## src/rtl/bfp_bw_tracker_if.sv

```systemverilog
// rtl/bfp_bw_tracker_if.sv - sample stream bundle feeding the bit-width tracker (sample_ovf present with BFP_BW_TRACKER_OVF_EN)
interface bfp_bw_tracker_if #(
  parameter int FFT_DW = 16
);
  logic                     sample_valid;
  logic signed [FFT_DW-1:0] sample_re;
  logic signed [FFT_DW-1:0] sample_im;
  logic                     sample_last;
`ifdef BFP_BW_TRACKER_OVF_EN
  logic                     sample_ovf;
`endif

  modport master (
    output sample_valid,
    output sample_re,
    output sample_im,
`ifdef BFP_BW_TRACKER_OVF_EN
    output sample_ovf,
`endif
    output sample_last
  );

  modport slave (
    input sample_valid,
    input sample_re,
    input sample_im,
`ifdef BFP_BW_TRACKER_OVF_EN
    input sample_ovf,
`endif
    input sample_last
  );
endinterface

```

## src/rtl/bfp_bw_tracker.sv

```systemverilog
// rtl/bfp_bw_tracker.sv - per-pass maximum sample bit-width tracker for block floating point FFT (option: BFP_BW_TRACKER_OVF_EN)
module bfp_bw_tracker #(
  parameter int FFT_DW            = 16,
  parameter int FFT_MAX_BIT_WIDTH = 5,
  parameter int FFT_STAGES        = 9
) (
  input  logic                         clk,
  input  logic                         reset_n,
  input  logic                         frame_start,
  bfp_bw_tracker_if.slave              s,
  output logic                         init,
  output logic [FFT_MAX_BIT_WIDTH-1:0] bw_init,
  output logic                         update,
  output logic [FFT_MAX_BIT_WIDTH-1:0] bw_new,
  output logic                         busy,
  output logic                         frame_done
);

  localparam int PCW = $clog2(FFT_STAGES + 1);

  typedef enum logic [1:0] {IDLE, ADC, STAGE} state_t;

  state_t                       state;
  logic [PCW-1:0]               pass_cnt;

  logic                         a_valid;
  logic                         a_last;
  logic                         a_ovf;
  logic [FFT_MAX_BIT_WIDTH-1:0] a_width;

  logic [FFT_MAX_BIT_WIDTH-1:0] run_max;
  logic                         run_ovf;
  logic                         b_last;

  logic                         accept;
  logic                         ovf_in;
  logic [FFT_MAX_BIT_WIDTH-1:0] samp_w;
  logic [FFT_MAX_BIT_WIDTH-1:0] base_max;
  logic                         base_ovf;
  logic [FFT_MAX_BIT_WIDTH-1:0] next_max;
  logic [FFT_MAX_BIT_WIDTH-1:0] rep_val;

  // Magnitude bits excluding sign: negative values are measured on their complement
  function automatic logic [FFT_MAX_BIT_WIDTH-1:0] mag_width(input logic [FFT_DW-1:0] x);
    logic [FFT_DW-1:0] m;
    m = x[FFT_DW-1] ? ~x : x;
    mag_width = '0;
    for (int i = 0; i < FFT_DW; i++) begin
      if (m[i]) mag_width = FFT_MAX_BIT_WIDTH'(i + 1);
    end
  endfunction

`ifdef BFP_BW_TRACKER_OVF_EN
  assign ovf_in = s.sample_ovf;
`else
  assign ovf_in = 1'b0;
`endif

  // A sample coinciding with frame_start belongs to the aborted frame and is dropped
  assign accept = s.sample_valid && (state != IDLE) && !frame_start;

  // Sample width, pass-boundary restart of the running max, and the report value
  always_comb begin
    samp_w   = (mag_width(s.sample_re) > mag_width(s.sample_im)) ?
               mag_width(s.sample_re) : mag_width(s.sample_im);
    base_max = b_last ? '0 : run_max;
    base_ovf = b_last ? 1'b0 : run_ovf;
    next_max = (a_width > base_max) ? a_width : base_max;
    rep_val  = run_ovf ? FFT_MAX_BIT_WIDTH'(FFT_DW) : run_max;
  end

  // Stage A: register width and flags of every accepted sample; frame_start flushes it
  always_ff @(posedge clk or negedge reset_n) begin
    if (!reset_n) begin
      a_valid <= 1'b0;
      a_last  <= 1'b0;
      a_ovf   <= 1'b0;
      a_width <= '0;
    end else begin
      a_valid <= accept;
      if (accept) begin
        a_width <= samp_w;
        a_last  <= s.sample_last;
        a_ovf   <= ovf_in;
      end
    end
  end

  // Stage B running max plus the pass FSM; b_last marks that run_max now holds a finished pass
  always_ff @(posedge clk or negedge reset_n) begin
    if (!reset_n) begin
      state      <= IDLE;
      pass_cnt   <= '0;
      run_max    <= '0;
      run_ovf    <= 1'b0;
      b_last     <= 1'b0;
      init       <= 1'b0;
      update     <= 1'b0;
      busy       <= 1'b0;
      frame_done <= 1'b0;
      bw_init    <= '0;
      bw_new     <= '0;
    end else begin
      init       <= 1'b0;
      update     <= 1'b0;
      frame_done <= 1'b0;
      if (frame_start) begin
        state    <= ADC;
        pass_cnt <= '0;
        busy     <= 1'b1;
        run_max  <= '0;
        run_ovf  <= 1'b0;
        b_last   <= 1'b0;
      end else begin
        if (a_valid) begin
          run_max <= next_max;
          run_ovf <= base_ovf | a_ovf;
          b_last  <= a_last;
        end else begin
          run_max <= base_max;
          run_ovf <= base_ovf;
          b_last  <= 1'b0;
        end
        if (b_last) begin
          case (state)
            ADC: begin
              init     <= 1'b1;
              bw_init  <= rep_val;
              state    <= STAGE;
              pass_cnt <= PCW'(1);
            end
            STAGE: begin
              update <= 1'b1;
              bw_new <= rep_val;
              if (pass_cnt == PCW'(FFT_STAGES)) begin
                state      <= IDLE;
                busy       <= 1'b0;
                frame_done <= 1'b1;
              end else begin
                pass_cnt <= pass_cnt + 1'b1;
              end
            end
            default: ;
          endcase
        end
      end
    end
  end

endmodule

```

## src/flat_wrapper.sv

```systemverilog
// flat-port wrapper written by rule: the top's interface ports become plain ports
module bfp_bw_tracker_flat 
#(
  parameter int FFT_DW            = 16,
  parameter int FFT_MAX_BIT_WIDTH = 5,
  parameter int FFT_STAGES        = 9
)
  (clk, reset_n, frame_start, init, bw_init, update, bw_new, busy, frame_done, s_sample_valid, s_sample_re, s_sample_im, s_sample_last);
  bfp_bw_tracker_if #(.FFT_DW(FFT_DW)) s_i ();
  input  logic clk;
  input  logic reset_n;
  input  logic frame_start;
  output logic init;
  output logic [FFT_MAX_BIT_WIDTH-1:0] bw_init;
  output logic update;
  output logic [FFT_MAX_BIT_WIDTH-1:0] bw_new;
  output logic busy;
  output logic frame_done;
  input wire logic [$bits(s_i.sample_valid)-1:0] s_sample_valid;
  input wire logic [$bits(s_i.sample_re)-1:0] s_sample_re;
  input wire logic [$bits(s_i.sample_im)-1:0] s_sample_im;
  input wire logic [$bits(s_i.sample_last)-1:0] s_sample_last;
  assign s_i.sample_valid = s_sample_valid;
  assign s_i.sample_re = s_sample_re;
  assign s_i.sample_im = s_sample_im;
  assign s_i.sample_last = s_sample_last;
  bfp_bw_tracker #(.FFT_DW(FFT_DW), .FFT_MAX_BIT_WIDTH(FFT_MAX_BIT_WIDTH), .FFT_STAGES(FFT_STAGES)) u_core (.clk(clk), .reset_n(reset_n), .frame_start(frame_start), .s(s_i), .init(init), .bw_init(bw_init), .update(update), .bw_new(bw_new), .busy(busy), .frame_done(frame_done));
endmodule
```

## config.mk

```make
export PLATFORM = ihp-sg13g2
export DESIGN_NAME = bfp_bw_tracker_flat
export DESIGN_NICKNAME = d
export VERILOG_FILES = /design/src/rtl/bfp_bw_tracker_if.sv /design/src/rtl/bfp_bw_tracker.sv /design/src/flat_wrapper.sv
export SDC_FILE = /design/constraint.sdc
export NUM_CORES = 1
export LEC_CHECK = 0
export BUFFER_PORTS_ARGS = -buffer_cell sg13g2_buf_2
export CAP_MARGIN = 20
export CORE_MARGIN = 20
export CORE_UTILIZATION = 40
export DETAILED_ROUTE_END_ITERATION = 10
export PLACE_DENSITY = 0.71
export SKIP_LAST_GASP = 1
export SLEW_MARGIN = 20
export SYNTH_ARGS = -nofsm -noshare
export SYNTH_HDL_FRONTEND = slang
export SYNTH_SLANG_ARGS = --single-unit
```

## constraint.sdc

```tcl
create_clock -name clk -period 1.7 [get_ports clk]
set_clock_uncertainty 0.1 [all_clocks]
set_input_delay 0.255 -clock clk [delete_from_list [all_inputs] [get_ports clk]]
set_output_delay 0.255 -clock clk [all_outputs]
set_load 0.05 [all_outputs]
```

==> flow_summary.yaml, run 1 <==
outcome:
  run_status: "finished clean"
placement:
  place_congestion: 0.5340
  buffer_ports.inserted: 50
  post_detail_place_hpwl_mm: 6.226
  post_dp_cell_area_sq_um: 4654
timing:
  timing.hold.ws_ns: 0.1381
  period_share_pct: 89.90
  maxClockFrequency_mhz: 654.3
  worst-slew-pin-transition_ns: 0.3678
  maxSlewHeadroom_pct: 85.33
  final_hold_viol_count: 0
  pins_over_their_fanout_limit: 0
  unrepaired_setup_endpoints_after_global_routing: "no"
  report.final.setup_viol: 0
  final-max-slew-violation-count: 0
  finalCriticalPeriod_ns: 1.528
detailed_routing:
  routed-via-count: 2145
  drt_first_iter_violations: 87
  metal2Wirelength_mm: 3.967
  route.detailed.wl_per_inst_um: 21.19
  drt-vias-per-instance: 6.025
  drtPass1Iterations: 4
  totalWireLength_mm: 7.544
  count_of_nets_left_with_antenna_violations_after_detail_routing: 0
  drcViolationCount: 0
  routed-wl-metal3_mm: 3.345
  metal4RoutedLength_um: 230
layout:
  finish.utilization_pct: 48.07
  layout_cell_area_excl_fill_sq_um: 4785
  synthToLayoutAreaGrowth_pct: 16.12
  mostFrequentLayoutCell: "sg13g2_buf_2"
  finish.net_count: 395
  n_antenna_cell: 0
  layout-drive-gt1-share_pct: 18.82
  final_cell_mix: "sg13g2_buf_2 (52), sg13g2_dfrbpq_1 (32), sg13g2_buf_1 (27)"
synthesis:
  post_synth_main_area_contributors: "sg13g2_dfrbpq_1 (38%), sg13g2_mux2_1 (8.4%), sg13g2_o21ai_1 (4.6%)"
  syn_area_sq_um: 4121
  syn-num-nets: 312
  post-synth-top-area-cell: "sg13g2_dfrbpq_1"
  yosysSeqAreaShare_pct: 38.05
  netlist-cell-type-count: 31
  syn-mean-instance-area_sq_um: 14.98
  synth_top_area_share_pct: 38.05
  postSynthRegisterBits: 32
  synth_instances: 275
  synth-warning-count: 1
clocking:
  postCtsSetupBuffers: 0
  post_cts_hold_fix_bufs: 0
  h_tree_levels: 3
  number_of_clock_buffers_inserted_by_tritoncts: 9
  cts_buffer_depth: 2
  clk_pin_slew_worst_paths_ns: 0.04
  worst_skew_pair.late_latency_ns: 0.21
  tritoncts: "built"
  clock_sinks: 32
  clockRootBuffer: "sg13g2_buf_4"
  resize_count_post_cts: 0
global_route:
  grt_overflow_total: 0
  grt_max_degree: 9
  first_global_vias: 2166
  antenna_found_initial: 0
  grt_first_pass_wirelength_mm: 12.12
  grt.total_usage_pct: 5.271
critical_path:
  critical_path.most_common_cell: "sg13g2_buf_1"
  worst_setup_path_start_kind: "input port"
  slowest_stage: "sg13g2_a221oi_1"
  crit-reg2reg-capture: "u_core.run_max[1]"
  timing.critical_path.required_ns: 1.68
  path_cells: "buf_2, buf_1, nor4_2, a22oi_1, or2_1, a21o_1, a221oi_1, buf_1, nand2b_1, nand4_1"
  kind_of_critical_path: "input port to register"
  critical_path.max_stage_delay_ns: 0.19
  r2r_path_start: "u_core.a_width[1]"
  cp_data_arrival_time_ns: 1.51
  worst_r2r_setup_slack_ns: 0.30
  crit_family: "simple AND/OR/NAND/NOR gates"
  critPathCaptureType: "register"
  worstPathBufferInverterCount: 3
  critical_path_peak_fanout: 8
  worst_reg_to_reg_path_cell_count: 6
power_and_ir_drop:
  worst_ir_drop_vdd_uv: 4553
  cellLeakagePower_nw: 341.2
  power_per_cell_area_nw_per_um2: 357.3
worst_hold_path:
  min_delay_worst_endpoint: "u_core.a_last"
  beginning_of_the_worst_hold_path: "s_sample_last"
  number_of_cells_on_the_worst_hold_path: 2
  hold_path.class: "input port to register"
job:
  maxCapViolCount: 0
floorplan:
  core_area_sq_um: 9954
  tap-cell-count: 0
  die_h_um: 141.5
  number_of_placement_rows: 26
  num_io_pins: 51
  floorplan.initialDensity_pct: 41.40
  floorplan.die_area_sq_um: 20020
  floorplan.die.width_um: 141.5
-- cell families (layout without fill, tap and decap cells) --
logic type,Yosys count,after routing,share of synthesized area [%]
AND/OR/NAND/NOR,133,133,30.78
AO/OA/AOI/OAI,64,64,15.80
flip-flops,32,32,38.05
buffers and inverters,24,105,5.945
multiplexers,19,19,8.367
XOR/XNOR,3,3,1.057
-- flip-flops by register name, indices dropped and copies added (netlist names), 2 cells and up --
name,cells
u_core.pass_cnt,4
u_core.bw_init,5
u_core.state,2
u_core.a_width,4
u_core.bw_new,5
u_core.run_max,5
-- through the flow --
stage / instances / total power [mW] / setup TNS, ns / setup WS [ns]
floorplan: 275 / 1.272 / 0 / 0.01973
global placement: 347 / 1.364 / 0 / 0.0004351
detailed placement: 347 / 1.371 / -0.07870 / -0.05250
CTS: 356 / 1.720 / 0 / 0.1738
global route: 356 / 1.771 / 0 / 0.03551
finish: 356 / 1.709 / 0 / 0.1717
-- where the power goes --
group	internal [mW]	switching (mW)
clock network	0.193	0.156
logic	0.124	0.146
registers	1.07	0.0227
-- area by class of cell --
type / count / area (sq um)
Sequential cell: 32 / 1568
Inverter: 16 / 87.09
Timing Repair Buffer: 80 / 691.3
Fill cell: 613 / 5169
Clock buffer: 9 / 130.6
Multi-Input combinational cell: 219 / 2308
-- worst max path at each step --
stage                    start                 to  cells past startpoint  slack [ns]
2_1_floorplan  s_sample_re[15]  u_core.a_width[2]                      9        0.02
3_3_place_gp   s_sample_re[15]  u_core.a_width[1]                     10      0.0004
3_5_place_dp   s_sample_re[15]  u_core.a_width[1]                     10       -0.05
4_1_cts        s_sample_re[15]  u_core.a_width[1]                     10        0.17
5_1_grt        s_sample_re[15]  u_core.a_width[1]                     11        0.04
6_report       s_sample_re[15]  u_core.a_width[1]                     10        0.17
-- routing by layer --
layer	global-route usage, %	share of wire [%]	vias to the layer above
Metal5	0	0	-
Metal3	8.366	44	46
Metal1	-	-	1179
Metal4	0.07099	3.0	0
Metal2	13.25	53	920
-- cell usage after synthesis (all sizes together) --
| library cell | n |
|---|---|
| nor2b | 11 |
| nand3b | 3 |
| inv | 16 |
| or2 | 9 |
| nand2 | 13 |
| mux2 | 19 |
| nor3 | 7 |
| nor4 | 8 |
| xor2 | 1 |
| nand4 | 4 |
| nand2b | 17 |
| a21oi | 20 |
| nor2 | 20 |
| and4 | 5 |
| buf | 8 |
| a22oi | 12 |
| dfrbpq | 32 |
| a221oi | 5 |
| o21ai | 21 |
| and2 | 12 |
| and3 | 7 |
| nand3 | 12 |
| a21o | 6 |
| xnor2 | 2 |
| or3 | 5 |
-- worst register-to-register path: stages, from the launching register on --
cell and delay [ns]:
sg13g2_dfrbpq_1 0.21, sg13g2_or2_1 0.12, sg13g2_a221oi_1 0.20, sg13g2_a22oi_1 0.12, sg13g2_o21ai_1 0.25, sg13g2_mux2_1 0.22, sg13g2_and2_1 0.07
No activity file was read; power rests on OpenSTA's default activity.
==> run 2, diff against run 1 <==
--- a/config.mk
+++ b/config.mk
@@ -7,7 +7,7 @@
 export LEC_CHECK = 0
 export BUFFER_PORTS_ARGS = -buffer_cell sg13g2_buf_2
 export CAP_MARGIN = 20
-export CORE_MARGIN = 20
+export CORE_MARGIN = 25
 export CORE_UTILIZATION = 40
 export DETAILED_ROUTE_END_ITERATION = 10
 export PLACE_DENSITY = 0.71
==> run 2 against run 1 <==
Compared with the run above: clock-buffer cell count unchanged; die area up 15%; critical path depth rose by 1; first-iteration DRC count increased by 40%; power hardly changed; sequential share of layout area about the same; via count fell by 1.4%; core utilization is 0.21 points higher; flip-flop and latch count is the same; worst hold slack got worse by 0.0068 ns; fmax is 1.3% lower; sequential power hardly changed.
==> flow_summary.yaml, run 2 (synthesized netlist as in run 1, its figures left out) <==
outcome:
  run_status: "finished clean"
detailed_routing:
  drt-vias-per-instance: 5.941
  routed-via-count: 2115
  drt_first_iter_violations: 122
  drtPass1Iterations: 5
  drcViolationCount: 0
  count_of_nets_left_with_antenna_violations_after_detail_routing: 0
  totalWireLength_mm: 7.609
  route.detailed.wl_per_inst_um: 21.37
clocking:
  clk_pin_slew_worst_paths_ns: 0.04
  tritoncts: "built"
  clockRootBuffer: "sg13g2_buf_4"
  h_tree_levels: 3
  resize_count_post_cts: 0
  postCtsSetupBuffers: 0
  post_cts_hold_fix_bufs: 0
  clock_sinks: 32
  cts_buffer_depth: 2
  worst_skew_pair.late_latency_ns: 0.21
  number_of_clock_buffers_inserted_by_tritoncts: 9
timing:
  finalCriticalPeriod_ns: 1.549
  maxSlewHeadroom_pct: 85.86
  maxClockFrequency_mhz: 645.5
  final_hold_viol_count: 0
  final-max-slew-violation-count: 0
  report.final.setup_viol: 0
  period_share_pct: 91.13
  worst-slew-pin-transition_ns: 0.3545
  fin_setup_tns_ns: 0
  pins_over_their_fanout_limit: 0
  unrepaired_setup_endpoints_after_global_routing: "no"
critical_path:
  kind_of_critical_path: "input port to register"
  worst_r2r_setup_slack_ns: 0.28
  path_cells: "buf_2, buf_8, and3_1, nor4_1, a21oi_1, a221oi_1, a21o_1, a221oi_1, buf_1, a21o_1, a22oi_1"
  critical_path_peak_fanout: 7
  crit-reg2reg-capture: "u_core.run_max[1]"
  r2r_path_start: "u_core.a_width[1]"
  setup.worst_path.end: "u_core.a_width[0]"
  critical_path.max_stage_delay_ns: 0.21
  worst_reg_to_reg_path_cell_count: 6
  slowest_stage: "sg13g2_a221oi_1"
  worst_setup_path_startpoint: "s_sample_re[15]"
  worst_setup_path_start_kind: "input port"
  critPathCaptureType: "register"
  cp_data_arrival_time_ns: 1.53
  timing.critical_path.required_ns: 1.68
power_and_ir_drop:
  power_per_cell_area_nw_per_um2: 357.7
  cellLeakagePower_nw: 341.1
  worst_ir_drop_vdd_uv: 2171
floorplan:
  die_h_um: 151.5
  floorplan.die_area_sq_um: 22950
  num_io_pins: 51
  floorplan.die.width_um: 151.5
  floorplan.initialDensity_pct: 41.59
  tap-cell-count: 0
  core_area_sq_um: 9907
  number_of_placement_rows: 26
layout:
  mostFrequentLayoutCell: "sg13g2_buf_2"
  layout-drive-gt1-share_pct: 18.54
  nFillCells: 601
  layout_top_registers: "u_core.bw_init x5, u_core.bw_new x5, u_core.run_max x5"
  final_cell_mix: "sg13g2_buf_2 (51), sg13g2_dfrbpq_1 (32), sg13g2_buf_1 (28)"
  n_antenna_cell: 0
  synthToLayoutAreaGrowth_pct: 16.07
  post_layout_nonfiller_instances: 356
  finish.net_count: 395
worst_hold_path:
  hold_path.class: "input port to register"
placement:
  post_detail_place_hpwl_mm: 6.471
  buffer_ports.inserted: 50
  placed_cells: 347
  place_congestion: 0.5054
job:
  maxCapViolCount: 0
global_route:
  grt.total_usage_pct: 4.476
  grt_overflow_total: 0
  antenna_found_initial: 0
  first_global_vias: 2096
  grt_max_degree: 9
  grt_first_pass_wirelength_mm: 12.13
## run 2: changes by cell type in the layout (fill, tap and decap cells not counted)
| cell | change |
|---|---|
| sg13g2_buf_1 | +1 |
| sg13g2_buf_2 | -1 |
## run 2: area by class of cell
type / instances / area (sq um) / area share, %
flip-flops and latches: 32 / 1568 / 32.78
repair buffers: 80 / 689.5 / 14.42
inverters: 16 / 87.09 / 1.821
multi-input cells: 219 / 2308 / 48.25
clock buffers: 9 / 130.6 / 2.731
## run 2: power by group
part	total (mW)	internal, mW	switching, mW
clock network	0.351	0.193	0.158
logic	0.269	0.123	0.146
registers	1.09	1.07	0.0232
## run 2: how the worst min path moves through the flow
stage	from	to	slack [ns]	cells past startpoint
after floorplan	u_core.a_valid	u_core.b_last	0.16	1
final	s_sample_last	u_core.a_last	0.13	2
after global placement	u_core.a_valid	u_core.b_last	0.18	1
after global routing	s_sample_last	u_core.a_last	0.12	2
after detailed placement	u_core.a_valid	u_core.b_last	0.18	1
after CTS	s_sample_last	u_core.a_last	0.12	2
## run 2: routing by layer
| layer | up-vias | wire [um] | global-route usage, % |
|---|---|---|---|
| Metal4 | 2 | 81 | 0 |
| Metal5 | - | 2 | 0 |
| Metal2 | 900 | 4191 | 11.45 |
| Metal1 | 1180 | - | - |
| Metal3 | 33 | 3334 | 6.956 |
## run 2: metrics by stage
step | instance area, sq um | hold WS, ns | setup WS [ns] | util, % | total power, mW
finish | 4783 | 0.1313 | 0.1508 | 48.28 | 1.711
global route | 4783 | 0.1191 | 0.05989 | 48.28 | 1.789
CTS | 4783 | 0.1230 | 0.1637 | 48.28 | 1.725
detailed placement | 4652 | 0.1834 | -0.06095 | 46.96 | 1.371
global placement | 4652 | 0.1809 | -0.002193 | 46.96 | 1.363
floorplan | 4121 | 0.1599 | 0.01973 | - | 1.272
## run 2: critical path: cells and delay by family
family | cells | cell delay (ns)
buffers and inverters | 3 | 0.30
AOI/OAI and AO/OA | 6 | 0.73
and+or+nand+nor | 2 | 0.26
==> run 3, diff against run 2 <==
--- a/config.mk
+++ b/config.mk
@@ -9,6 +9,7 @@
 export CAP_MARGIN = 20
 export CORE_MARGIN = 25
 export CORE_UTILIZATION = 40
+export CTS_BUF_LIST = sg13g2_buf_8
 export DETAILED_ROUTE_END_ITERATION = 10
 export PLACE_DENSITY = 0.71
 export SKIP_LAST_GASP = 1
==> run 3 against run 2 <==
Compared with the run above: via count down 0.52%; register-to-register slack about the same; final cell count unchanged; sequential share of layout area down 0.60 points; final area up 1.9%.
==> flow_summary.yaml, run 3 (synthesized netlist as in run 1, its figures left out) <==
outcome:
  run_status: "finished clean"
power_and_ir_drop:
  clock_power_share_pct: 29.8
  cellInternalPower_mw: 1.580
  cellLeakagePower_nw: 338.1
  swShare_pct: 18.52
  proportion_of_power_drawn_by_combinational_gates_pct: 13.9
  power_per_cell_area_nw_per_um2: 398.1
  seqPwrFrac_pct: 56.4
  switching_power_uw: 359.2
  worst_ir_drop_vdd_uv: 2664
timing:
  final_hold_viol_count: 0
  maxSlewHeadroom_pct: 85.89
  final-max-slew-violation-count: 0
  report.final.setup_viol: 0
  pins_over_their_fanout_limit: 0
  period_share_pct: 93.84
  worst-slew-pin-transition_ns: 0.3538
  unrepaired_setup_endpoints_after_global_routing: "no"
  fin_setup_tns_ns: 0
  maxClockFrequency_mhz: 626.9
  finalCriticalPeriod_ns: 1.595
layout:
  mostFrequentLayoutCell: "sg13g2_buf_2"
  layout_top_registers: "u_core.bw_init x5, u_core.bw_new x5, u_core.run_max x5"
  finish.net_count: 395
  finish.utilization_pct: 49.18
  final_cell_mix: "sg13g2_buf_2 (51), sg13g2_dfrbpq_1 (32), sg13g2_buf_1 (28)"
  synthToLayoutAreaGrowth_pct: 18.23
  n_antenna_cell: 0
  layout-drive-gt1-share_pct: 18.82
detailed_routing:
  routed-wl-metal3_mm: 3.299
  totalWireLength_mm: 7.614
  drtPass1Iterations: 4
  routed-via-count: 2104
  metal2Wirelength_mm: 4.134
  metal4RoutedLength_um: 181
  count_of_nets_left_with_antenna_violations_after_detail_routing: 0
  drcViolationCount: 0
  route.detailed.wl_per_inst_um: 21.39
  drt_first_iter_violations: 132
  drt-vias-per-instance: 5.910
global_route:
  antenna_found_initial: 0
  grtUsagemetal4_pct: 0
  globalRoutemetal3Util_pct: 7.016
  grt_use_metal2_pct: 11.41
  grt_max_degree: 9
  top_usage_layer: "Metal2"
  grt_overflow_total: 0
  first_global_vias: 2103
  grt_first_pass_wirelength_mm: 12.18
  grt.total_usage_pct: 4.484
floorplan:
  die_h_um: 151.5
  tap-cell-count: 0
  floorplan.die_area_sq_um: 22950
  core_area_sq_um: 9907
  number_of_placement_rows: 26
  floorplan.die.width_um: 151.5
  num_io_pins: 51
  floorplan.initialDensity_pct: 41.59
critical_path:
  crit-reg2reg-capture: "u_core.run_max[1]"
  worst_setup_path_start_kind: "input port"
  worst_reg_to_reg_path_cell_count: 6
  kind_of_critical_path: "input port to register"
  r2r_path_start: "u_core.a_width[1]"
  critical_path_peak_fanout: 7
  timing.critical_path.required_ns: 1.63
  cp_data_arrival_time_ns: 1.53
  critPathCaptureType: "register"
  worst_r2r_setup_slack_ns: 0.29
worst_hold_path:
  number_of_cells_on_the_worst_hold_path: 2
  beginning_of_the_worst_hold_path: "s_sample_last"
  min_delay_worst_endpoint: "u_core.a_last"
  hold_path.class: "input port to register"
clocking:
  clockRootBuffer: "sg13g2_buf_8"
  cts_buffer_depth: 2
  worst_skew_pair.late_latency_ns: 0.16
  clk_pin_slew_worst_paths_ns: 0.02
  tritoncts: "built"
  h_tree_levels: 3
  number_of_clock_buffers_inserted_by_tritoncts: 9
  clock_sinks: 32
  post_cts_hold_fix_bufs: 0
placement:
  place_congestion: 0.5054
  buffer_ports.inserted: 50
  post_detail_place_hpwl_mm: 6.471
job:
  maxCapViolCount: 0
run 3: power by group through the flow:
stage                     logic, mW  registers, mW  clock network [mW]
after floorplan               0.153           1.12                   0
after global placement        0.263           1.10                   0
after detailed placement      0.270           1.10                   0
after CTS                     0.270           1.09               0.588
after global routing          0.299           1.10               0.622
final                         0.269           1.09               0.577
run 3: worst max path at each step:
stage                    start                end  slack [ns]  cells after the start
2_1_floorplan  s_sample_re[15]  u_core.a_width[2]        0.02                      9
3_3_place_gp   s_sample_re[15]  u_core.a_width[1]      -0.002                     11
3_5_place_dp   s_sample_re[15]  u_core.a_width[0]       -0.06                     11
4_1_cts        s_sample_re[15]  u_core.a_width[0]        0.11                     11
5_1_grt        s_sample_re[15]  u_core.a_width[1]        0.01                     11
6_report       s_sample_re[15]  u_core.a_width[0]        0.10                     11
run 3: final cells by class:
| class | instances | area (sq um) |
|---|---|---|
| timing repair buffer | 80 | 689.5 |
| fill | 597 | 5035 |
| inverter | 16 | 87.09 |
| sequential | 32 | 1568 |
| clock buffer | 9 | 212.3 |
| multi-input combinational | 219 | 2315 |
run 3: routing by layer:
metal,vias to the layer above,share of wire (%)
Metal5,-,0
Metal4,0,2.4
Metal3,35,43
Metal2,893,54
Metal1,1176,-
run 3: worst max-delay path, cell delays in order:
cell	delay, ns
sg13g2_buf_2	0.09
sg13g2_buf_8	0.09
sg13g2_and3_1	0.10
sg13g2_nor4_1	0.16
sg13g2_a21oi_1	0.08
sg13g2_a221oi_1	0.21
sg13g2_a21o_1	0.16
sg13g2_a221oi_1	0.10
sg13g2_buf_1	0.12
sg13g2_a21o_1	0.11
sg13g2_a22oi_1	0.07
run 3: through the flow:
step	instance area (sq um)	total power, mW	hold slack [ns]	worst slack (ns)	instances
final	4872	1.939	0.1824	0.1047	356
after global routing	4872	2.020	0.1839	0.01171	356
after CTS	4864	1.952	0.1783	0.1085	356
after detailed placement	4652	1.371	0.1834	-0.06095	347
after global placement	4652	1.363	0.1809	-0.002193	347
after floorplan	4121	1.272	0.1599	0.01973	275
run 3: timing repair:
action | in CTS | in global routing
gates resized for setup | 0 | 1
setup endpoints to repair | 0 | 1
setup buffers | 0 | 0
